The PDK used here is ASAP7 with modified .lib files: the timing, capacitance and power values were changed, while the .lef, .gds and wire RC files are unchanged. All results below are for the modified .lib, and differ from what the original PDK gives.

[src/rtl/mc_ctrl_if.sv]
// mc_ctrl_if: IR fields and Zero into the controller, datapath controls out.
// master = controller side, slave = datapath side.
interface mc_ctrl_if;
   logic [5:0] Op;
   logic [5:0] Funct;
   logic       Zero;
   logic       PCWr;
   logic       IRWr;
   logic       RFWr;
   logic       DMWr;
   logic [1:0] EXTOp;
   logic [1:0] ALUOp;
   logic [1:0] NPCOp;
   logic       BSel;
   logic       RegDst;
   logic       WDSel;
   logic       InstrDone;
   logic       Illegal;
   logic [3:0] State;

   modport master (
      input  Op, Funct, Zero,
      output PCWr, IRWr, RFWr, DMWr,
      output EXTOp, ALUOp, NPCOp,
      output BSel, RegDst, WDSel,
      output InstrDone, Illegal, State
   );

   modport slave (
      output Op, Funct, Zero,
      input  PCWr, IRWr, RFWr, DMWr,
      input  EXTOp, ALUOp, NPCOp,
      input  BSel, RegDst, WDSel,
      input  InstrDone, Illegal, State
   );
endinterface

[src/rtl/mc_ctrl.sv]
// mc_ctrl: multi-cycle MIPS main controller (fetch/decode/exe/mem/wb).
// Ports: clk, rst (async, active-high), bus (mc_ctrl_if.master).
module mc_ctrl (
   input  logic        clk,
   input  logic        rst,
   mc_ctrl_if.master   bus
);

   typedef enum logic [3:0] {
      S_FETCH  = 4'd0,
      S_DECODE = 4'd1,
      S_EXE    = 4'd2,
      S_MEMADR = 4'd3,
      S_MEMRD  = 4'd4,
      S_MEMWB  = 4'd5,
      S_MEMWR  = 4'd6,
      S_ALUWB  = 4'd7,
      S_BRANCH = 4'd8,
      S_JUMP   = 4'd9
   } state_e;

   state_e state_q, state_d;

   logic is_addu, is_subu, is_rtype;
   logic is_ori, is_lui, is_lw, is_sw;
   logic is_beq, is_j, legal;

   assign is_addu  = (bus.Op == 6'h00) &&
                     (bus.Funct == 6'h21);
   assign is_subu  = (bus.Op == 6'h00) &&
                     (bus.Funct == 6'h23);
   assign is_rtype = is_addu | is_subu;
   assign is_ori   = (bus.Op == 6'h0D);
   assign is_lui   = (bus.Op == 6'h0F);
   assign is_lw    = (bus.Op == 6'h23);
   assign is_sw    = (bus.Op == 6'h2B);
   assign is_beq   = (bus.Op == 6'h04);
   assign is_j     = (bus.Op == 6'h02);
   assign legal    = is_rtype | is_ori | is_lui |
                     is_lw | is_sw | is_beq | is_j;

   // ALU operand selects shared by EXE and ALUWB
   logic       ex_bsel;
   logic [1:0] ex_ext;
   logic [1:0] ex_alu;

   always_comb begin
      ex_bsel = 1'b0;
      ex_ext  = 2'b00;
      ex_alu  = 2'b00;
      if (is_ori) begin
         ex_bsel = 1'b1;
         ex_alu  = 2'b10;
      end else if (is_lui) begin
         ex_bsel = 1'b1;
         ex_ext  = 2'b10;
         ex_alu  = 2'b10;
      end else if (is_subu) begin
         ex_alu  = 2'b01;
      end
   end

   always_ff @(posedge clk or posedge rst) begin
      if (rst) state_q <= S_FETCH;
      else     state_q <= state_d;
   end

   logic       pc_wr, ir_wr, rf_wr, dm_wr;
   logic [1:0] ext_op, alu_op, npc_op;
   logic       b_sel, reg_dst, wd_sel;
   logic       done, ill;

   always_comb begin
      state_d = S_FETCH;
      pc_wr   = 1'b0;
      ir_wr   = 1'b0;
      rf_wr   = 1'b0;
      dm_wr   = 1'b0;
      ext_op  = 2'b00;
      alu_op  = 2'b00;
      npc_op  = 2'b00;
      b_sel   = 1'b0;
      reg_dst = 1'b0;
      wd_sel  = 1'b0;
      done    = 1'b0;
      ill     = 1'b0;
      case (state_q)
         S_FETCH: begin
            ir_wr   = 1'b1;
            pc_wr   = 1'b1;
            state_d = S_DECODE;
         end
         S_DECODE: begin
            unique case (1'b1)
               is_rtype | is_ori | is_lui:
                  state_d = S_EXE;
               is_lw | is_sw:
                  state_d = S_MEMADR;
               is_beq:
                  state_d = S_BRANCH;
               is_j:
                  state_d = S_JUMP;
               default: begin
                  state_d = S_FETCH;
                  ill     = 1'b1;
               end
            endcase
         end
         S_EXE: begin
            b_sel   = ex_bsel;
            ext_op  = ex_ext;
            alu_op  = ex_alu;
            state_d = S_ALUWB;
         end
         S_ALUWB: begin
            b_sel   = ex_bsel;
            ext_op  = ex_ext;
            alu_op  = ex_alu;
            rf_wr   = 1'b1;
            reg_dst = is_rtype;
            done    = 1'b1;
         end
         S_MEMADR: begin
            b_sel   = 1'b1;
            ext_op  = 2'b01;
            state_d = is_sw ? S_MEMWR : S_MEMRD;
         end
         S_MEMRD: begin
            b_sel   = 1'b1;
            ext_op  = 2'b01;
            state_d = S_MEMWB;
         end
         S_MEMWB: begin
            rf_wr   = 1'b1;
            wd_sel  = 1'b1;
            done    = 1'b1;
         end
         S_MEMWR: begin
            b_sel   = 1'b1;
            ext_op  = 2'b01;
            dm_wr   = 1'b1;
            done    = 1'b1;
         end
         S_BRANCH: begin
            alu_op  = 2'b01;
            npc_op  = 2'b01;
            pc_wr   = bus.Zero;
            done    = 1'b1;
         end
         S_JUMP: begin
            npc_op  = 2'b10;
            pc_wr   = 1'b1;
            done    = 1'b1;
         end
         default: state_d = S_FETCH;
      endcase
      // state_q is already FETCH under reset; mask
      // FETCH's writes so nothing fires while rst is high
      if (rst) begin
         pc_wr   = 1'b0;
         ir_wr   = 1'b0;
         rf_wr   = 1'b0;
         dm_wr   = 1'b0;
         ext_op  = 2'b00;
         alu_op  = 2'b00;
         npc_op  = 2'b00;
         b_sel   = 1'b0;
         reg_dst = 1'b0;
         wd_sel  = 1'b0;
         done    = 1'b0;
         ill     = 1'b0;
      end
   end

   assign bus.PCWr      = pc_wr;
   assign bus.IRWr      = ir_wr;
   assign bus.RFWr      = rf_wr;
   assign bus.DMWr      = dm_wr;
   assign bus.EXTOp     = ext_op;
   assign bus.ALUOp     = alu_op;
   assign bus.NPCOp     = npc_op;
   assign bus.BSel      = b_sel;
   assign bus.RegDst    = reg_dst;
   assign bus.WDSel     = wd_sel;
   assign bus.InstrDone = done;
   assign bus.Illegal   = ill;
   assign bus.State     = state_q;

endmodule

[src/flat_wrapper.sv]
// flat-port wrapper written by rule: the top's interface ports become plain ports
module mc_ctrl_flat 
  (clk, rst, bus_Op, bus_Funct, bus_Zero, bus_PCWr, bus_IRWr, bus_RFWr, bus_DMWr, bus_EXTOp, bus_ALUOp, bus_NPCOp, bus_BSel, bus_RegDst, bus_WDSel, bus_InstrDone, bus_Illegal, bus_State);
  mc_ctrl_if bus_i ();
  input  logic clk;
  input  logic rst;
  input wire logic [$bits(bus_i.Op)-1:0] bus_Op;
  input wire logic [$bits(bus_i.Funct)-1:0] bus_Funct;
  input wire logic [$bits(bus_i.Zero)-1:0] bus_Zero;
  output wire logic [$bits(bus_i.PCWr)-1:0] bus_PCWr;
  output wire logic [$bits(bus_i.IRWr)-1:0] bus_IRWr;
  output wire logic [$bits(bus_i.RFWr)-1:0] bus_RFWr;
  output wire logic [$bits(bus_i.DMWr)-1:0] bus_DMWr;
  output wire logic [$bits(bus_i.EXTOp)-1:0] bus_EXTOp;
  output wire logic [$bits(bus_i.ALUOp)-1:0] bus_ALUOp;
  output wire logic [$bits(bus_i.NPCOp)-1:0] bus_NPCOp;
  output wire logic [$bits(bus_i.BSel)-1:0] bus_BSel;
  output wire logic [$bits(bus_i.RegDst)-1:0] bus_RegDst;
  output wire logic [$bits(bus_i.WDSel)-1:0] bus_WDSel;
  output wire logic [$bits(bus_i.InstrDone)-1:0] bus_InstrDone;
  output wire logic [$bits(bus_i.Illegal)-1:0] bus_Illegal;
  output wire logic [$bits(bus_i.State)-1:0] bus_State;
  assign bus_i.Op = bus_Op;
  assign bus_i.Funct = bus_Funct;
  assign bus_i.Zero = bus_Zero;
  assign bus_PCWr = bus_i.PCWr;
  assign bus_IRWr = bus_i.IRWr;
  assign bus_RFWr = bus_i.RFWr;
  assign bus_DMWr = bus_i.DMWr;
  assign bus_EXTOp = bus_i.EXTOp;
  assign bus_ALUOp = bus_i.ALUOp;
  assign bus_NPCOp = bus_i.NPCOp;
  assign bus_BSel = bus_i.BSel;
  assign bus_RegDst = bus_i.RegDst;
  assign bus_WDSel = bus_i.WDSel;
  assign bus_InstrDone = bus_i.InstrDone;
  assign bus_Illegal = bus_i.Illegal;
  assign bus_State = bus_i.State;
  mc_ctrl u_core (.clk(clk), .rst(rst), .bus(bus_i));
endmodule
[config.mk]
export PLATFORM = asap7
export DESIGN_NAME = mc_ctrl_flat
export DESIGN_NICKNAME = d
export VERILOG_FILES = /design/src/rtl/mc_ctrl_if.sv /design/src/rtl/mc_ctrl.sv /design/src/flat_wrapper.sv
export SDC_FILE = /design/constraint.sdc
export NUM_CORES = 1
export LEC_CHECK = 0
export BC_NLDM_LIB_FILES = /design/modified/asap7sc7p5t_AO_RVT_FF_nldm_211120.lib /design/modified/asap7sc7p5t_INVBUF_RVT_FF_nldm_220122.lib /design/modified/asap7sc7p5t_OA_RVT_FF_nldm_211120.lib /design/modified/asap7sc7p5t_SIMPLE_RVT_FF_nldm_211120.lib /design/modified/asap7sc7p5t_SEQ_RVT_FF_nldm_220123.lib
export BUFFER_PORTS_ARGS = -buffer_cell BUFx2_ASAP7_75t_R
export CAP_MARGIN = 20
export CORE_UTILIZATION = 45
export CORNER = BC
export CTS_CLUSTER_SIZE = 24
export DETAILED_ROUTE_END_ITERATION = 6
export PLACE_DENSITY = 0.81
export SLEW_MARGIN = 20
export SYNTH_ARGS = -nofsm -noshare
export SYNTH_HDL_FRONTEND = slang
export SYNTH_SLANG_ARGS = --single-unit
export TNS_END_PERCENT = 1
[constraint.sdc]
# times in ps, capacitances in fF
create_clock -name clk -period 270 [get_ports clk]
set_input_delay 13.5 -clock clk [delete_from_list [all_inputs] [get_ports clk]]
set_output_delay 13.5 -clock clk [all_outputs]
set_load 5 [all_outputs]
[asap7_excerpts/config.mk]
# From asap7/config.mk (excerpt)
# The design's config.mk overrides what is set with ?=.
export DONT_USE_CELLS          = *x1p*_ASAP7* *xp*_ASAP7*
export DONT_USE_CELLS          += SDF* ICG*
export PLACE_DENSITY ?= 0.60
export MIN_ROUTING_LAYER       ?= M2
export MIN_CLK_ROUTING_LAYER   ?= M4
export MAX_ROUTING_LAYER       ?= M7
[asap7_excerpts/tech.lef]
# From asap7/lef/asap7_tech_1x_201209.lef (excerpt)
LAYER M2
  TYPE ROUTING ;
  DIRECTION HORIZONTAL ;
  WIDTH 0.018 ;
  PITCH 0.045 0.036 ;
END M2
LAYER M3
  TYPE ROUTING ;
  DIRECTION VERTICAL ;
  PITCH 0.036 ;
  WIDTH 0.018 ;
END M3
LAYER M4
  TYPE ROUTING ;
  DIRECTION HORIZONTAL ;
  PITCH 0.048 ;
  WIDTH 0.024 ;
END M4
LAYER M5
  TYPE ROUTING ;
  DIRECTION VERTICAL ;
  PITCH 0.048 ;
  WIDTH 0.024 ;
END M5
LAYER M6
  TYPE ROUTING ;
  DIRECTION HORIZONTAL ;
  PITCH 0.064 ;
  WIDTH 0.032 ;
END M6
LAYER M7
  TYPE ROUTING ;
  DIRECTION VERTICAL ;
  PITCH 0.064 ;
  WIDTH 0.032 ;
  TYPE ROUTING ;
  DIRECTION VERTICAL ;
END M7
# From asap7/lef/asap7sc7p5t_28_R_1x_220121a.lef (excerpt)
SITE asap7sc7p5t
  CLASS CORE ;
  SIZE 0.054 BY 0.270 ;
END asap7sc7p5t
[asap7_excerpts/setRC.tcl]
# From asap7/setRC.tcl (excerpt)
# Resistance in kohm and capacitance in fF, per um of wire. Final timing uses extracted values instead.
set_layer_rc -layer M2 -resistance 4.62311E-02 -capacitance 1.84542E-01
set_layer_rc -layer M3 -resistance 3.63251E-02 -capacitance 1.53955E-01
set_layer_rc -layer M4 -resistance 2.03083E-02 -capacitance 1.89434E-01
set_layer_rc -layer M5 -resistance 1.93005E-02 -capacitance 1.71593E-01
set_layer_rc -layer M6 -resistance 1.18619E-02 -capacitance 1.76146E-01
set_layer_rc -layer M7 -resistance 1.25311E-02 -capacitance 1.47030E-01
set_wire_rc -signal -resistance 3.23151E-02 -capacitance 1.73323E-01
set_wire_rc -clock -resistance 5.13971E-02 -capacitance 1.44549E-01
[asap7_excerpts/modified/cells.lib]
/* modified .lib: these are not the original PDK's values */
/* Excerpt of the modified library that the flow read. It holds, for a selection of cell families,
   the type with the most instances after synthesis of run 1. It also covers part of the worst setup
   path after synthesis of run 1. Some of that path's arcs have their delay table, with only the
   index points near the path's slews and loads. Further tables are examples, with their first few
   index points only. All files have the units and conditions of the first. Everything else is left
   out. */
/* /design/modified/asap7sc7p5t_AO_RVT_FF_nldm_211120.lib (modified) */
library (asap7sc7p5t_AO_RVT_FF_nldm_211120) {
  delay_model : table_lookup;
  capacitive_load_unit (1,ff);
  leakage_power_unit : "1pW";
  time_unit : "1ps";
  voltage_unit : "1V";
  nom_voltage : 0.77;
  lu_table_template (delay_template_7x7_x1) {
    variable_1 : input_net_transition;
    variable_2 : total_output_net_capacitance;
  }
  cell (AO21x1_ASAP7_75t_R) {
    area : 0.08748;
    leakage_power () {
      value : 73.8136;
    }
    pin (Y) {
      direction : output;
      function : "(A1 * A2) + (B)";
      max_capacitance : 46.08;
      timing () {
        related_pin : "A1";
        timing_sense : positive_unate;
        timing_type : combinational;
        cell_rise (delay_template_7x7_x1) {
          index_1 ("5, 10");
          index_2 ("0.72, 1.44");
          values ( \
            "10.9519, 12.9723", \
            "11.7317, 13.7554" \
          );
        }
      }
    }
    pin (A1) {
      direction : input;
      capacitance : 0.477406;
    }
    pin (A2) {
      direction : input;
      capacitance : 0.488313;
    }
    pin (B) {
      direction : input;
      capacitance : 0.488537;
    }
  }
}
/* /design/modified/asap7sc7p5t_INVBUF_RVT_FF_nldm_220122.lib (modified) */
library (asap7sc7p5t_INVBUF_RVT_FF_nldm_211120) {
  lu_table_template (delay_template_7x7_x1) {
    variable_1 : input_net_transition;
    variable_2 : total_output_net_capacitance;
  }
  cell (BUFx6f_ASAP7_75t_R) {
    area : 0.1458;
    leakage_power () {
      value : 109.591;
    }
    pin (Y) {
      direction : output;
      function : "A";
      max_capacitance : 184.32;
      timing () {
        related_pin : "A";
        timing_sense : positive_unate;
        timing_type : combinational;
        cell_rise (delay_template_7x7_x1) {
          index_1 ("5, 10, 20");
          index_2 ("2.88, 5.76");
          values ( \
            "16.8812, 19.4462", \
            "19.2604, 21.8124", \
            "23.0885, 25.6702" \
          );
        }
      }
    }
    pin (A) {
      direction : input;
      capacitance : 0.986538;
    }
  }
  cell (INVx1_ASAP7_75t_R) {
    area : 0.04374;
    leakage_power () {
      value : 21.2005;
    }
    pin (Y) {
      direction : output;
      function : "!A";
      max_capacitance : 46.08;
    }
    pin (A) {
      direction : input;
      capacitance : 0.704227;
    }
  }
  cell (INVx6_ASAP7_75t_R) {
    area : 0.11664;
    pin (Y) {
      direction : output;
      function : "!A";
      max_capacitance : 368.64;
      timing () {
        related_pin : "A";
        timing_sense : negative_unate;
        timing_type : combinational;
        cell_rise (delay_template_7x7_x1) {
          index_1 ("10, 20");
          index_2 ("5.76, 11.52");
          values ( \
            "10.8757, 14.9415", \
            "14.1851, 19.5607" \
          );
        }
      }
    }
    pin (A) {
      direction : input;
      capacitance : 3.98253;
    }
  }
}
/* /design/modified/asap7sc7p5t_OA_RVT_FF_nldm_211120.lib (modified) */
library (asap7sc7p5t_OA_RVT_FF_nldm_211120) {
  lu_table_template (delay_template_7x7_x1) {
    variable_1 : input_net_transition;
    variable_2 : total_output_net_capacitance;
  }
  cell (OA211x2_ASAP7_75t_R) {
    area : 0.11664;
    leakage_power () {
      value : 74.7116;
    }
    pin (Y) {
      direction : output;
      function : "(A1 * B * C) + (A2 * B * C)";
      max_capacitance : 92.16;
      timing () {
        related_pin : "A2";
        timing_sense : positive_unate;
        timing_type : combinational;
        cell_rise (delay_template_7x7_x1) {
          index_1 ("5, 10");
          index_2 ("1.44, 2.88");
          values ( \
            "26.2864, 30.3245", \
            "27.9569, 31.9334" \
          );
        }
      }
    }
    pin (A1) {
      direction : input;
      capacitance : 0.443756;
    }
    pin (A2) {
      direction : input;
      capacitance : 0.467744;
    }
    pin (B) {
      direction : input;
      capacitance : 0.358354;
    }
    pin (C) {
      direction : input;
      capacitance : 0.366754;
    }
  }
}
/* /design/modified/asap7sc7p5t_SIMPLE_RVT_FF_nldm_211120.lib (modified) */
library (asap7sc7p5t_SIMPLE_RVT_FF_nldm_250407) {
  lu_table_template (delay_template_7x7) {
    variable_1 : input_net_transition;
    variable_2 : total_output_net_capacitance;
  }
  power_lut_template (power_template_7x7) {
    variable_1 : input_transition_time;
    variable_2 : total_output_net_capacitance;
  }
  cell (AND2x2_ASAP7_75t_R) {
    area : 0.08748;
    cell_leakage_power : 83.1644;
    leakage_power () {
      value : 83.1644;
    }
    pin (Y) {
      direction : output;
      function : "(A * B)";
      max_capacitance : 92.16;
      internal_power () {
        related_pin : "B";
        rise_power (power_template_7x7) {
          index_1 ("5, 10");
          index_2 ("1.44, 2.88, 5.76");
          values ( \
            "0.542826, 0.560953, 0.5784", \
            "0.534617, 0.550462, 0.569675" \
          );
        }
      }
    }
    pin (A) {
      direction : input;
      capacitance : 0.463732;
    }
    pin (B) {
      direction : input;
      capacitance : 0.473149;
    }
  }
  cell (AND3x1_ASAP7_75t_R) {
    area : 0.08748;
    pin (Y) {
      direction : output;
      function : "(A * B * C)";
      max_capacitance : 46.08;
      timing () {
        related_pin : "A";
        timing_sense : positive_unate;
        timing_type : combinational;
        cell_rise (delay_template_7x7) {
          index_1 ("5, 10, 20");
          index_2 ("0.72, 1.44");
          values ( \
            "20.2033, 23.4869", \
            "21.814, 25.0793", \
            "25.0067, 28.2891" \
          );
        }
      }
    }
    pin (A) {
      direction : input;
      capacitance : 0.535724;
    }
    pin (B) {
      direction : input;
      capacitance : 0.502207;
    }
    pin (C) {
      direction : input;
      capacitance : 0.529242;
    }
  }
  cell (NAND2x1_ASAP7_75t_R) {
    area : 0.08748;
    cell_leakage_power : 43.0835;
    leakage_power () {
      value : 43.0835;
    }
    pin (Y) {
      direction : output;
      function : "(!A) + (!B)";
      max_capacitance : 46.08;
      timing () {
        related_pin : "A";
        timing_sense : negative_unate;
        timing_type : combinational;
        cell_rise (delay_template_7x7) {
          index_1 ("5, 10");
          index_2 ("0.72, 1.44, 2.88");
          values ( \
            "10.8569, 13.6601, 19.109", \
            "13.1516, 15.9715, 21.4575" \
          );
        }
      }
    }
    pin (A) {
      direction : input;
      capacitance : 0.830815;
    }
    pin (B) {
      direction : input;
      capacitance : 0.832023;
    }
  }
  cell (NOR2x1_ASAP7_75t_R) {
    area : 0.08748;
    cell_leakage_power : 27.9825;
    leakage_power () {
      value : 27.9825;
    }
    pin (Y) {
      direction : output;
      function : "(!A * !B)";
      max_capacitance : 46.08;
      timing () {
        related_pin : "A";
        timing_sense : negative_unate;
        timing_type : combinational;
        cell_rise (delay_template_7x7) {
          index_1 ("5, 10");
          index_2 ("0.72, 1.44, 2.88");
          values ( \
            "6.31528, 8.07355, 11.5125", \
            "7.44964, 9.26403, 12.7202" \
          );
        }
      }
    }
    pin (A) {
      direction : input;
      capacitance : 0.784397;
    }
    pin (B) {
      direction : input;
      capacitance : 0.795017;
    }
  }
  cell (OR2x2_ASAP7_75t_R) {
    area : 0.08748;
    pin (Y) {
      direction : output;
      function : "(A) + (B)";
      max_capacitance : 92.16;
      timing () {
        related_pin : "A";
        timing_sense : positive_unate;
        timing_type : combinational;
        cell_rise (delay_template_7x7) {
          index_1 ("5, 10, 20");
          index_2 ("1.44, 2.88");
          values ( \
            "16.8548, 19.634", \
            "18.6964, 21.4684", \
            "22.1674, 24.9393" \
          );
        }
      }
    }
    pin (A) {
      direction : input;
      capacitance : 0.424848;
    }
    pin (B) {
      direction : input;
      capacitance : 0.423311;
    }
  }
  cell (OR4x1_ASAP7_75t_R) {
    area : 0.10206;
    cell_leakage_power : 43.0228;
    leakage_power () {
      value : 43.0228;
    }
    pin (Y) {
      direction : output;
      function : "(A) + (B) + (C) + (D)";
      max_capacitance : 46.08;
      internal_power () {
        related_pin : "D";
        rise_power (power_template_7x7) {
          index_1 ("5, 10");
          index_2 ("0.72, 1.44, 2.88");
          values ( \
            "0.209233, 0.216046, 0.222266", \
            "0.207421, 0.214346, 0.220072" \
          );
        }
      }
    }
    pin (A) {
      direction : input;
      capacitance : 0.486128;
    }
    pin (B) {
      direction : input;
      capacitance : 0.454097;
    }
    pin (C) {
      direction : input;
      capacitance : 0.453127;
    }
    pin (D) {
      direction : input;
      capacitance : 0.466528;
    }
  }
  cell (TIEHIx1_ASAP7_75t_R) {
    area : 0.04374;
    cell_leakage_power : 0.717822;
    leakage_power () {
      value : 0.717822;
    }
    pin (H) {
      direction : output;
      function : "1";
    }
  }
  cell (XNOR2x2_ASAP7_75t_R) {
    area : 0.16038;
    cell_leakage_power : 131.21;
    leakage_power () {
      value : 131.21;
    }
    pin (Y) {
      direction : output;
      function : "(A * B) + (!A * !B)";
      max_capacitance : 92.16;
      timing () {
        related_pin : "A";
        timing_sense : non_unate;
        timing_type : combinational;
        cell_rise (delay_template_7x7) {
          index_1 ("5, 10, 20");
          index_2 ("1.44, 2.88");
          values ( \
            "27.5779, 30.5936", \
            "29.1146, 32.1375", \
            "31.8042, 34.8231" \
          );
        }
      }
    }
    pin (A) {
      direction : input;
      capacitance : 0.865792;
    }
    pin (B) {
      direction : input;
      capacitance : 0.811472;
    }
  }
}
/* /design/modified/asap7sc7p5t_SEQ_RVT_FF_nldm_220123.lib (modified) */
library (asap7sc7p5t_SEQ_RVT_FF_nldm_220123) {
  lu_table_template (delay_template_7x7) {
    variable_1 : input_net_transition;
    variable_2 : total_output_net_capacitance;
  }
  power_lut_template (passive_power_template_7x1) {
    variable_1 : input_transition_time;
  }
  cell (DFFASRHQNx1_ASAP7_75t_R) {
    area : 0.37908;
    leakage_power () {
      value : 139.19;
    }
    pin (QN) {
      direction : output;
      function : "IQN";
      max_capacitance : 46.08;
      timing () {
        related_pin : "CLK";
        timing_sense : non_unate;
        timing_type : rising_edge;
        cell_fall (delay_template_7x7) {
          index_1 ("5, 10");
          index_2 ("1.44, 2.88");
          values ( \
            "55.8082, 64.5241", \
            "57.9295, 66.6464" \
          );
        }
      }
    }
    pin (CLK) {
      direction : input;
      capacitance : 0.513215;
      internal_power () {
        when : "(!D * !RESETN * !SETN * !QN)";
        rise_power (passive_power_template_7x1) {
          index_1 ("5, 10");
          values ( \
            "0.210735, 0.207686" \
          );
        }
      }
    }
    pin (D) {
      direction : input;
      capacitance : 0.635898;
    }
    pin (RESETN) {
      direction : input;
      capacitance : 0.818967;
    }
    pin (SETN) {
      direction : input;
      capacitance : 1.18775;
    }
    ff (IQN,IQNN) {
      clear : "!SETN";
      clocked_on : "CLK";
      next_state : "!D";
      preset : "!RESETN";
    }
  }
}
The following results are with the modified .lib, not the original.
=== The excerpt's cells in the synthesized netlist of run 1 ===
{| class="wikitable"
|+ Instances and area
! cell !! number !! total area (µm²)
|-
| OR4x1 || 7 || 0.714
|-
| AND2x2 || 6 || 0.525
|-
| AND3x1 || 6 || 0.525
|-
| NOR2x1 || 6 || 0.525
|-
| AO21x1 || 5 || 0.437
|-
| NAND2x1 || 5 || 0.437
|-
| DFFASRHQNx1 || 4 || 1.516
|-
| BUFx6f || 3 || 0.437
|-
| OA211x2 || 3 || 0.350
|-
| INVx1 || 3 || 0.131
|-
| OR2x2 || 2 || 0.175
|-
| XNOR2x2 || 1 || 0.160
|-
| INVx6 || 1 || 0.117
|-
| TIEHIx1 || 1 || 0.044
|-
| other types (18) || 24 || 2.931
|-
| total || 77 || 9.025
|}

=== Worst setup path after synthesis of run 1, arc by arc ===
Ideal clock, no wire load.

* Kind: register to output
* Clock arrival at the launching flip-flop: 0.0 ps

{| class="wikitable"
|+ Arc by arc
! cell !! timing arc !! edge in and out !! slew at the input (ps) !! fanout !! load capacitance (fF) !! arc delay (ps) !! arrival at the output (ps)
|-
| DFFASRHQNx1 || CLK to QN || rise to fall || 0.0 || 1 || 1.92 || 56.6 || 56.6
|-
| BUFx12f || A to Y || fall to fall || 29.9 || 9 || 8.60 || 30.1 || 86.7
|-
| INVx6 || A to Y || fall to rise || 13.1 || 7 || 8.60 || 14.1 || 100.8
|-
| AND3x1 || A to Y || rise to rise || 18.1 || 1 || 0.47 || 23.2 || 124.0
|-
| OA211x2 || A2 to Y || rise to rise || 9.9 || 1 || 0.99 || 26.7 || 150.7
|-
| BUFx6f || A to Y || rise to rise || 12.5 || 2 || 5.42 || 22.5 || 173.1
|-
| OR2x2 || A to Y || rise to rise || 13.4 || 1 || 0.99 || 19.0 || 192.1
|-
| BUFx6f || A to Y || rise to rise || 8.1 || 1 || 5.00 || 20.2 || 212.4
|}

* Arrival: 212.4 ps
* Required time: 256.5 ps
* Slack: 44.1 ps

The following results are with the modified .lib, not the original.
==> results of run 1 <==
==> final timing paths <==
| check | start | end | cells past startpoint |
|---|---|---|---|
| setup reg to reg | u_core.bus.State[1]$_DFF_PP0_ | u_core.bus.State[0]$_DFF_PP0_ | 4 |
| hold / removal | rst | u_core.bus.State[1]$_DFF_PP0_ | 3 |
| max in group asynchronous | rst | u_core.bus.State[0]$_DFF_PP0_ | 3 |
| min in group clk | bus_Op[0] | u_core.bus.State[0]$_DFF_PP0_ | 4 |
| setup / recovery | u_core.bus.State[2]$_DFF_PP0_ | bus_EXTOp[1] | 5 |
| hold reg to reg | u_core.bus.State[2]$_DFF_PP0_ | u_core.bus.State[1]$_DFF_PP0_ | 1 |
==> cell usage in the layout, fill, tap and decap left out, drive strengths merged, types with 2 or more instances in the layout <==
cell type / instances
AND2: 7
AND3: 6
AND4: 2
AO21: 5
BUF: 45
DFFASRHQN: 4
INV: 8
NAND2: 5
NOR2: 7
OA211: 3
OR2: 2
OR3: 2
OR4: 7
TIEHI: 4
==> cell families after synthesis <==
logic type / count (synthesis) / share of synthesized area
AND/OR/NAND/NOR: 39 / 0.414
buffers and inverters: 18 / 0.221
AO/OA/AOI/OAI: 13 / 0.157
flip-flops: 4 / 0.168
XOR/XNOR: 2 / 0.0355
other: 1 / 0.00485
==> critical path, delay by kind of cell (launching register included) <==
| family | cells | cell delay (ps) |
|---|---|---|
| AND/OR/NAND/NOR | 3 | 67 |
| buffers and inverters | 1 | 29 |
| flip-flops | 1 | 80 |
| XOR/XNOR | 1 | 38 |
==> stage by stage <==
step / worst slack (ps) / util
floorplan: 44.1 / -
global placement: 31.2 / 0.591
detailed placement: 31.3 / 0.591
CTS: -1.27 / 0.620
global route: -3.91 / 0.644
finish: 3.89 / 0.644
==> power by group <==
part	switching (mW)	internal [mW]	total [mW]	leakage [nW]
sequential	0.00847	0.0163	0.0247	0.309
clock	0.00831	0.00782	0.0161	0.0548
combinational	0.0808	0.0562	0.137	4.62
==> final cells by class <==
type                            count  area [um2]
Fill cell                         134        6.81
Multi-Input combinational cell     54        5.47
Timing Repair Buffer               42        3.38
Sequential cell                     4        1.52
Tap cell                           32       0.933
Inverter                            8       0.627
Clock buffer                        3       0.219
Tie cell                            4       0.175
==> what timing repair did <==
action / 4_1_cts / 5_1_grt
setup endpoints to repair: 4 / 5
setup buffers: 1 / 5
hold buffers: 1 / 0
resized for setup: 4 / 1
endpoints found under the hold margin: 4 / 0
==> metal layers <==
| layer | part of all wire | global-route usage | vias to the layer above |
|---|---|---|---|
| M4 | 0.10 | 0.0200 | 17 |
| M6 | 0 | 0 | 0 |
| M2 | 0.34 | 0.105 | 416 |
| M3 | 0.49 | 0.119 | 54 |
| M1 | - | - | 330 |
| M7 | 0 | 0 | - |
| M5 | 0.065 | 0.0338 | 0 |
==> metrics, run 1 <==
synthesized area per cell 0.117 um2; final wirelength 199 um; Max Slew Vio Count 0; vias per cell 5.56; critical path class reg2out; CP max FO 8; top post-synthesis cells by count OR4x1, AND2x2, AND3x1, NOR2x1; Max Fclk 3.76 GHz; max_cap viols 0; CP cell instances XOR2x2 -> OR4x1 -> NOR2x2 -> AND2x2 -> BUFx2; Core Region 19.1 um2; Final Hold Fails 0; R2R Setup Slk 76 ps; M2 WL 67 um; global router's overall resource usage 0.0566; CTS H-tree lvls 1; Yosys top cell area share 0.168; TritonCTS clock tree done; Final ANT Viol Nets 0; Placement Rows 16; first-pass GRT wire length 312 um; final worst-path cycle share 0.986; pwr/cell area 14400 nW/um2; Clock Tree Root BUFx2; DRT Pass-1 Iters 2; routed wl M3 98 um; worst slew pin tran 75.8 ps; critical path's slowest cell DFFASRHQNx1; final net count 132; HPWL after DPL 169 um; # IOs 34; DP Cell Count 137; IO Port Bufs 33; DRC Markers 0; Main synth FF type DFFASRHQNx1; Non-Filler Instances 147; clk buf depth 2; synth top area cells DFFASRHQNx1, OR4x1, AND2x2; final worst hold slack 4.50 ps; status finished clean; Avg WL per Cell 1.35 um; Die Area 42.0 um2; Clock Latency Late Sink 38 ps; number of synthesized register bits 4; Fin Clk Skew 1.87 ps; # diodes 0; Area Growth Syn to Fin 36.5%; cell type with the largest total area after synthesis DFFASRHQNx1; Die H 6.48 um; area post-placement 11.3 um2; startpoint types flip-flop; final setup fails 0; total CTS buffers 3; total power 0.178 mW; sequential area share after synthesis 0.168; setup TNS 0 ps; vias in the first global route 746; Synth Cell Area 9.03 um2; initial DRC count 10; Initial Util 0.472; Max IR drop VDD 5320 uV; GPL Wtd Cong 0.498; P_leak 4.98 nW; Congestion Overflow GR 0; Slowest Stage Delay on Critical Path 80 ps; Yosys warnings 1; Crit path required time 257 ps; Vias 817; Post-synth ARST share 1.00; largest net degree at the start of global routing 11; ratio of cells with drive above 1 in the final layout 0.574; RSZ-0062 raised after global routing true; final period demand of the worst path 266 ps; clock-pin slew on the worst setup and hold paths 12 ps; Largest register FFs 4; count leader, synth OR4x1; Hold WC Path Type in2async; Synth cell types 32; routed wl M4 20 um; Design Area, Final 12.3 um2; Num Clock Sinks 4; Syn Inst Count 77; Worst Path Arrival 253 ps; Critical Path Sink Type output pin; Relative slew margins 0.763; Die W 6.48 um
Power figures use the tool's default switching activity.
==> run 2, diff against run 1 <==
--- a/config.mk
+++ b/config.mk
@@ -8,11 +8,13 @@
 export BC_NLDM_LIB_FILES = /design/modified/asap7sc7p5t_AO_RVT_FF_nldm_211120.lib /design/modified/asap7sc7p5t_INVBUF_RVT_FF_nldm_220122.lib /design/modified/asap7sc7p5t_OA_RVT_FF_nldm_211120.lib /design/modified/asap7sc7p5t_SIMPLE_RVT_FF_nldm_211120.lib /design/modified/asap7sc7p5t_SEQ_RVT_FF_nldm_220123.lib
 export BUFFER_PORTS_ARGS = -buffer_cell BUFx2_ASAP7_75t_R
 export CAP_MARGIN = 20
-export CORE_UTILIZATION = 45
+export CELL_PAD_IN_SITES_DETAIL_PLACEMENT = 1
+export CELL_PAD_IN_SITES_GLOBAL_PLACEMENT = 1
+export CORE_UTILIZATION = 34
 export CORNER = BC
 export CTS_CLUSTER_SIZE = 24
 export DETAILED_ROUTE_END_ITERATION = 6
-export PLACE_DENSITY = 0.81
+export PLACE_DENSITY = 0.83
 export SLEW_MARGIN = 20
 export SYNTH_ARGS = -nofsm -noshare
 export SYNTH_HDL_FRONTEND = slang
==> constraint.sdc (replaced) <==
# times in ps, capacitances in fF
create_clock -name clk -period 290 [get_ports clk]
set_input_delay 14.5 -clock clk [delete_from_list [all_inputs] [get_ports clk]]
set_output_delay 14.5 -clock clk [all_outputs]
set_load 5 [all_outputs]
The following results are with the modified .lib, not the original.
==> run 2 against run 1 <==
- register-to-register slack improved by 16 ps
- clock skew shrank 0.70 ps
- highest routed layer unchanged
- sequential cell count unchanged
- worst hold slack improved by 1.7 ps
==> metrics, run 2 (synthesis results as in run 1) <==
P_leak 4.53 nW (-9.1%); critical path's slowest cell DFFASRHQNx1; commonest cells after routing, fill and taps aside BUFx2, OR4x1, AND2x2, NOR2x1, AND3x1; final worst hold slack 6.20 ps (+1.70 ps); CP top delay family buffers and inverters; final setup fails 0 (unchanged); final period demand of the worst path 281 ps; first-pass GRT wire length 336 um (+7.7%); Hold WC Path Type in2async; DRT Pass-1 Iters 2 (unchanged); critical path class reg2out; vias in the first global route 761 (+2.0%); Die W 7.15 um (+10%); Area Growth Syn to Fin 30.7%; Die H 7.15 um (+10%); largest net degree at the start of global routing 11 (unchanged); Crit path required time 276 ps (+19 ps); IO Port Bufs 33 (unchanged); Final ANT Viol Nets 0 (unchanged); status finished clean; Core Region 24.7 um2 (+29%); Design Area, Final 11.8 um2 (-4.3%); # diodes 0 (unchanged); GPL Wtd Cong 0.476 (-4.6%); Worst Path Arrival 266 ps (+14 ps); startpoint types flip-flop; CTS H-tree lvls 1 (unchanged); fill cell count 209 (+56%); total CTS buffers 3 (unchanged); global router's overall resource usage 0.0531 (-0.00354); RSZ-0062 raised after global routing false; Avg WL per Cell 1.43 um (+5.7%); pwr/cell area 13500 nW/um2 (-6.7%); Max Slew Vio Count 0 (unchanged); Relative slew margins 0.758 (-0.00502); max_cap viols 0 (unchanged); CP bufs+invs 3 (+2); Placement Rows 18 (+2); most common cell after layout, fill and taps aside BUFx2; Largest register FFs 4 (unchanged); TritonCTS clock tree done; CP max FO 7 (-1); final net count 127 (-3.8%); vias per cell 5.32 (-4.2%); initial DRC count 17 (+7); area of the multi-input gates 5.47 um2 (unchanged); Congestion Overflow GR 0 (unchanged); Clock Tree Root BUFx2; HPWL after DPL 182 um (+7.9%); CP cell instances BUFx3 -> INVx8 -> AND2x4 -> OA211x2 -> OR2x2 -> BUFx2; final worst-path cycle share 0.968; Place WS 40.8 ps (+9.59 ps); worst slew pin tran 77.4 ps (+1.61 ps); Fin Clk Skew 1.17 ps (-0.698 ps); # IOs 34 (unchanged); Num Clock Sinks 4 (unchanged); clock-pin slew on the worst setup and hold paths 11 ps (about the same); Vias 777 (-4.9%); Initial Util 0.366 (-0.106); Slowest Stage Delay on Critical Path 77 ps (-3 ps); Critical Path Sink Type output pin; final setup margin 9.28 ps (+5.39 ps); DRC Markers 0 (unchanged); CP startpoint u_core.bus.State[2]$_DFF_PP0_; ratio of cells with drive above 1 in the final layout 0.555 (-0.0194); final wirelength 209 um (+5.0%); clk buf depth 2 (unchanged); Final Hold Fails 0 (unchanged); Die Area 51.2 um2 (+22%); area post-placement 11.3 um2 (+0.26%); Max IR drop VDD 5530 uV (+4.0%); register area 1.52 um2 (unchanged); Clock Latency Late Sink 38 ps (about the same); Max Fclk 3.56 GHz; Reg-to-Reg Start u_core.bus.State[2]$_DFF_PP0_; setup TNS 0 ps (unchanged)
run 2: what timing repair did:
action	in CTS	in global routing
hold endpoints to repair	4	0
setup endpoints to repair	3	0
resized for setup	0	0
setup buffers	2	0
hold buffers	1	0
run 2: worst paths after layout:
kind	end	slack (ps)	depth (start not counted)
max	bus_BSel	9	6
min	u_core.bus.State[0]$_DFF_PP0_	6	3
max reg2reg	u_core.bus.State[2]$_DFF_PP0_	92	5
min reg2reg	u_core.bus.State[1]$_DFF_PP0_	80	1
max in group asynchronous	u_core.bus.State[1]$_DFF_PP0_	265	3
min in group clk	u_core.bus.State[0]$_DFF_PP0_	8	4
run 2: where the power goes:
part	switching, mW	total, mW	leakage (nW)	internal (mW)
clock network	0.00780	0.0151	0.0548	0.00728
registers	0.0129	0.0281	0.309	0.0151
logic	0.0690	0.116	4.17	0.0468
total	0.0897	0.159	4.53	0.0692
run 2: routing by layer:
layer / track usage / vias up / routed length, um / share of wire
M7: 0 / - / 0 / 0
M6: 0 / 0 / 0 / 0
M5: 0.0338 / 0 / 14 / 0.067
M4: 0.0223 / 15 / 19 / 0.091
M3: 0.100 / 44 / 94 / 0.45
M2: 0.106 / 398 / 82 / 0.39
M1: - / 320 / - / -
run 2: per-stage QoR:
stage | total power, mW | instances | util
global placement | 0.138 | 140 | 0.459
floorplan | 0.135 | 80 | -
global route | 0.167 | 146 | 0.478
finish | 0.159 | 146 | 0.478
CTS | 0.160 | 146 | 0.478
detailed placement | 0.140 | 140 | 0.459
run 2: worst reg2reg max path, delay by kind of cell (launching register included):
family	cells	stage delay (ps)
AO/OA/AOI/OAI	1	11
buffers and inverters	2	56
flip-flops	1	78
AND/OR/NAND/NOR	2	36
run 2: layout make-up:
cell class,count,share of cell area
clock buffers,3,0.0185
inverters,8,0.0532
multi-input cells,54,0.464
flip-flops and latches,4,0.129
well taps,36,0.0890
tie cells,4,0.0148
repair buffers,37,0.232
==> run 3, diff against run 2 <==
--- a/config.mk
+++ b/config.mk
@@ -10,11 +10,11 @@
 export CAP_MARGIN = 20
 export CELL_PAD_IN_SITES_DETAIL_PLACEMENT = 1
 export CELL_PAD_IN_SITES_GLOBAL_PLACEMENT = 1
-export CORE_UTILIZATION = 34
+export CORE_UTILIZATION = 31
 export CORNER = BC
 export CTS_CLUSTER_SIZE = 24
 export DETAILED_ROUTE_END_ITERATION = 6
-export PLACE_DENSITY = 0.83
+export PLACE_DENSITY = 0.8
 export SLEW_MARGIN = 20
 export SYNTH_ARGS = -nofsm -noshare
 export SYNTH_HDL_FRONTEND = slang
==> constraint.sdc (replaced) <==
# times in ps, capacitances in fF
create_clock -name clk -period 249 [get_ports clk]
set_input_delay 12.45 -clock clk [delete_from_list [all_inputs] [get_ports clk]]
set_output_delay 12.45 -clock clk [all_outputs]
set_load 5 [all_outputs]
The following results are with the modified .lib, not the original.
==> run 3 against run 2 <==
- the flow now finishes with violations (negative setup slack)
- sequential share of layout area fell by 1.3 points
- worst hold slack worse by 2.9 ps
- final area rose by 11%
- largest power group unchanged
- first-iteration DRC count decreased by 41%
==> metrics, run 3 (synthesis results as in run 1) <==
Vias 792 (+1.9%); commonest cells after routing, fill and taps aside BUFx2, BUFx3, OR4x1, BUFx6f; Area Growth Syn to Fin 45.7%; Clock Latency Late Sink 39 ps (about the same); GPL Wtd Cong 0.485 (+2.0%); # IOs 34 (unchanged); worst slew pin tran 78.2 ps (+0.835 ps); Worst Path Arrival 254 ps (-12 ps); Critical Path Sink Type output pin; critical path class reg2out; IO Port Bufs 33 (unchanged); pwr/cell area 15900 nW/um2 (+18%); Non-Filler Instances 155 (+6.2%); clock group share of total power 0.085 (-0.010); final setup margin -17.5 ps (-26.8 ps); vias per cell 5.11 (-4.0%); part of the power in combinational logic 0.764 (+0.035); worst r2r dst u_core.bus.State[0]$_DFF_PP0_; Reg-to-Reg Start u_core.bus.State[2]$_DFF_PP0_; Core Region 27.4 um2 (+11%); fill cell count 212 (+1.4%); startpoint types flip-flop; Max Slew Vio Count 0 (unchanged); Largest register FFs 4 (unchanged); Max IR drop VDD 6130 uV (+11%); total CTS buffers 3 (unchanged); Pint 0.0984 mW (+42%); sw frac 0.529 (-0.0358); Fin Clk Skew 2.08 ps (+0.908 ps); Max Fclk 3.75 GHz; global router's overall resource usage 0.0566 (+0.00356); NetSw 0.110 mW (+23%); largest net degree at the start of global routing 8 (-3); CP startpoint u_core.bus.State[0]$_DFF_PP0_; HPWL after DPL 202 um (+11%); Die W 7.40 um (+3.4%); final setup fails 9 (+9); DRC Markers 0 (unchanged); most common cell after layout, fill and taps aside BUFx2; DP Cell Count 144 (+2.9%); CTS H-tree lvls 1 (unchanged); critical path capture point bus_Illegal; # diodes 0 (unchanged); TritonCTS clock tree done; Final Hold Fails 0 (unchanged); CP max FO 4 (-3); R2R Setup Slk 56 ps (-36 ps); clock-pin slew on the worst setup and hold paths 12 ps (about the same); Avg WL per Cell 1.50 um (+4.6%); Congestion Overflow GR 0 (unchanged); ratio of cells with drive above 1 in the final layout 0.581 (+0.0267); Die H 7.40 um (+3.4%); vias in the first global route 888 (+17%); failing checks negative setup slack; max_cap viols 0 (unchanged); status finished with violations; Hold WC Path Type in2async; Num Clock Sinks 4 (unchanged); P_leak 5.34 nW (+18%); area post-placement 11.6 um2 (+2.1%); Final ANT Viol Nets 0 (unchanged); final worst-path cycle share 1.07; Clock Tree Root BUFx2; Crit path required time 237 ps (-39 ps); DRT Pass-1 Iters 3 (+1); Initial Util 0.329 (-0.0368); Relative slew margins 0.756 (-0.00261); Placement Rows 19 (+1); Flop pwr share 0.150 (-0.027); clk buf depth 2 (unchanged); Die Area 54.7 um2 (+6.9%); final wirelength 232 um (+11%); reg2reg path depth 5 (unchanged); initial DRC count 10 (-7); final net count 134 (+5.5%); final period demand of the worst path 267 ps; RSZ-0062 raised after global routing true; Design Area, Final 13.2 um2 (+11%); first-pass GRT wire length 392 um (+17%)
==> run 3: changes by cell type in the layout (fill, tap and decap cells not counted) <==
cell and delta:
BUFx2 -11, BUFx3 +9, BUFx6f +7, BUFx4f +2
AND2x2 -1, AND2x4 +1
==> run 3: final cells by class <==
class	instances	area, um2	share of cell area
flip-flops and latches	4	1.52	0.115
clock buffers	3	0.219	0.0166
multi-input cells	54	5.53	0.420
inverters	8	0.627	0.0477
repair buffers	44	3.98	0.303
well taps	38	1.11	0.0843
tie cells	4	0.175	0.0133
==> run 3: routing by layer <==
metal / vias to the layer above / wire, um / track usage
M6: 0 / 0 / 0
M1: 334 / - / -
M7: - / 0 / 0
M5: 0 / 6 / 0.0147
M3: 39 / 120 / 0.134
M4: 11 / 25 / 0.0295
M2: 408 / 80 / 0.0944
==> run 3: worst max-delay path: stages (launching register included) <==
cell and delay [ps]:
DFFASRHQNx1 82, INVx6 18, AND4x1 32, OA211x2 28, AND4x1 30, BUFx6f 24
==> run 3: worst min path at each step <==
stage,startpoint,end,slack [ps],cells after the start
2_1_floorplan,bus_Op[5],u_core.bus.State[0]$_DFF_PP0_,23,3
3_3_place_gp,rst,u_core.bus.State[0]$_DFF_PP0_,36,2
3_5_place_dp,rst,u_core.bus.State[0]$_DFF_PP0_,36,2
4_1_cts,rst,u_core.bus.State[0]$_DFF_PP0_,3,3
5_1_grt,rst,u_core.bus.State[0]$_DFF_PP0_,4,3
6_report,rst,u_core.bus.State[0]$_DFF_PP0_,3,3
==> run 3: power by group through the flow <==
| stage | combinational [mW] | clock (mW) | sequential, mW |
|---|---|---|---|
| 2_1_floorplan | 0.135 | 0 | 0.0221 |
| 3_5_place_dp | 0.131 | 0 | 0.0345 |
| 6_report | 0.160 | 0.0178 | 0.0314 |
| 5_1_grt | 0.168 | 0.0194 | 0.0322 |
| 4_1_cts | 0.161 | 0.0179 | 0.0315 |
| 3_3_place_gp | 0.131 | 0 | 0.0339 |
==> run 3: timing repair <==
item	CTS	global route
endpoints found under the setup margin	8	13
hold buffers	1	0
cloned	0	0
setup buffers	7	0
hold endpoints to repair	4	0
pin swaps	8	2
resized for setup	26	0
==> run 3: stage by stage <==
stage	total power, mW	utilization	setup slack (ps)	setup TNS, ps	hold WS (ps)
2_1_floorplan	0.157	-	24.2	0	23.2
3_3_place_gp	0.164	0.422	9.63	0	36.3
6_report	0.209	0.480	-17.5	-74.0	3.33
3_5_place_dp	0.166	0.422	9.61	0	36.0
4_1_cts	0.210	0.480	-19.4	-78.1	3.29
5_1_grt	0.219	0.480	-24.4	-158	4.00
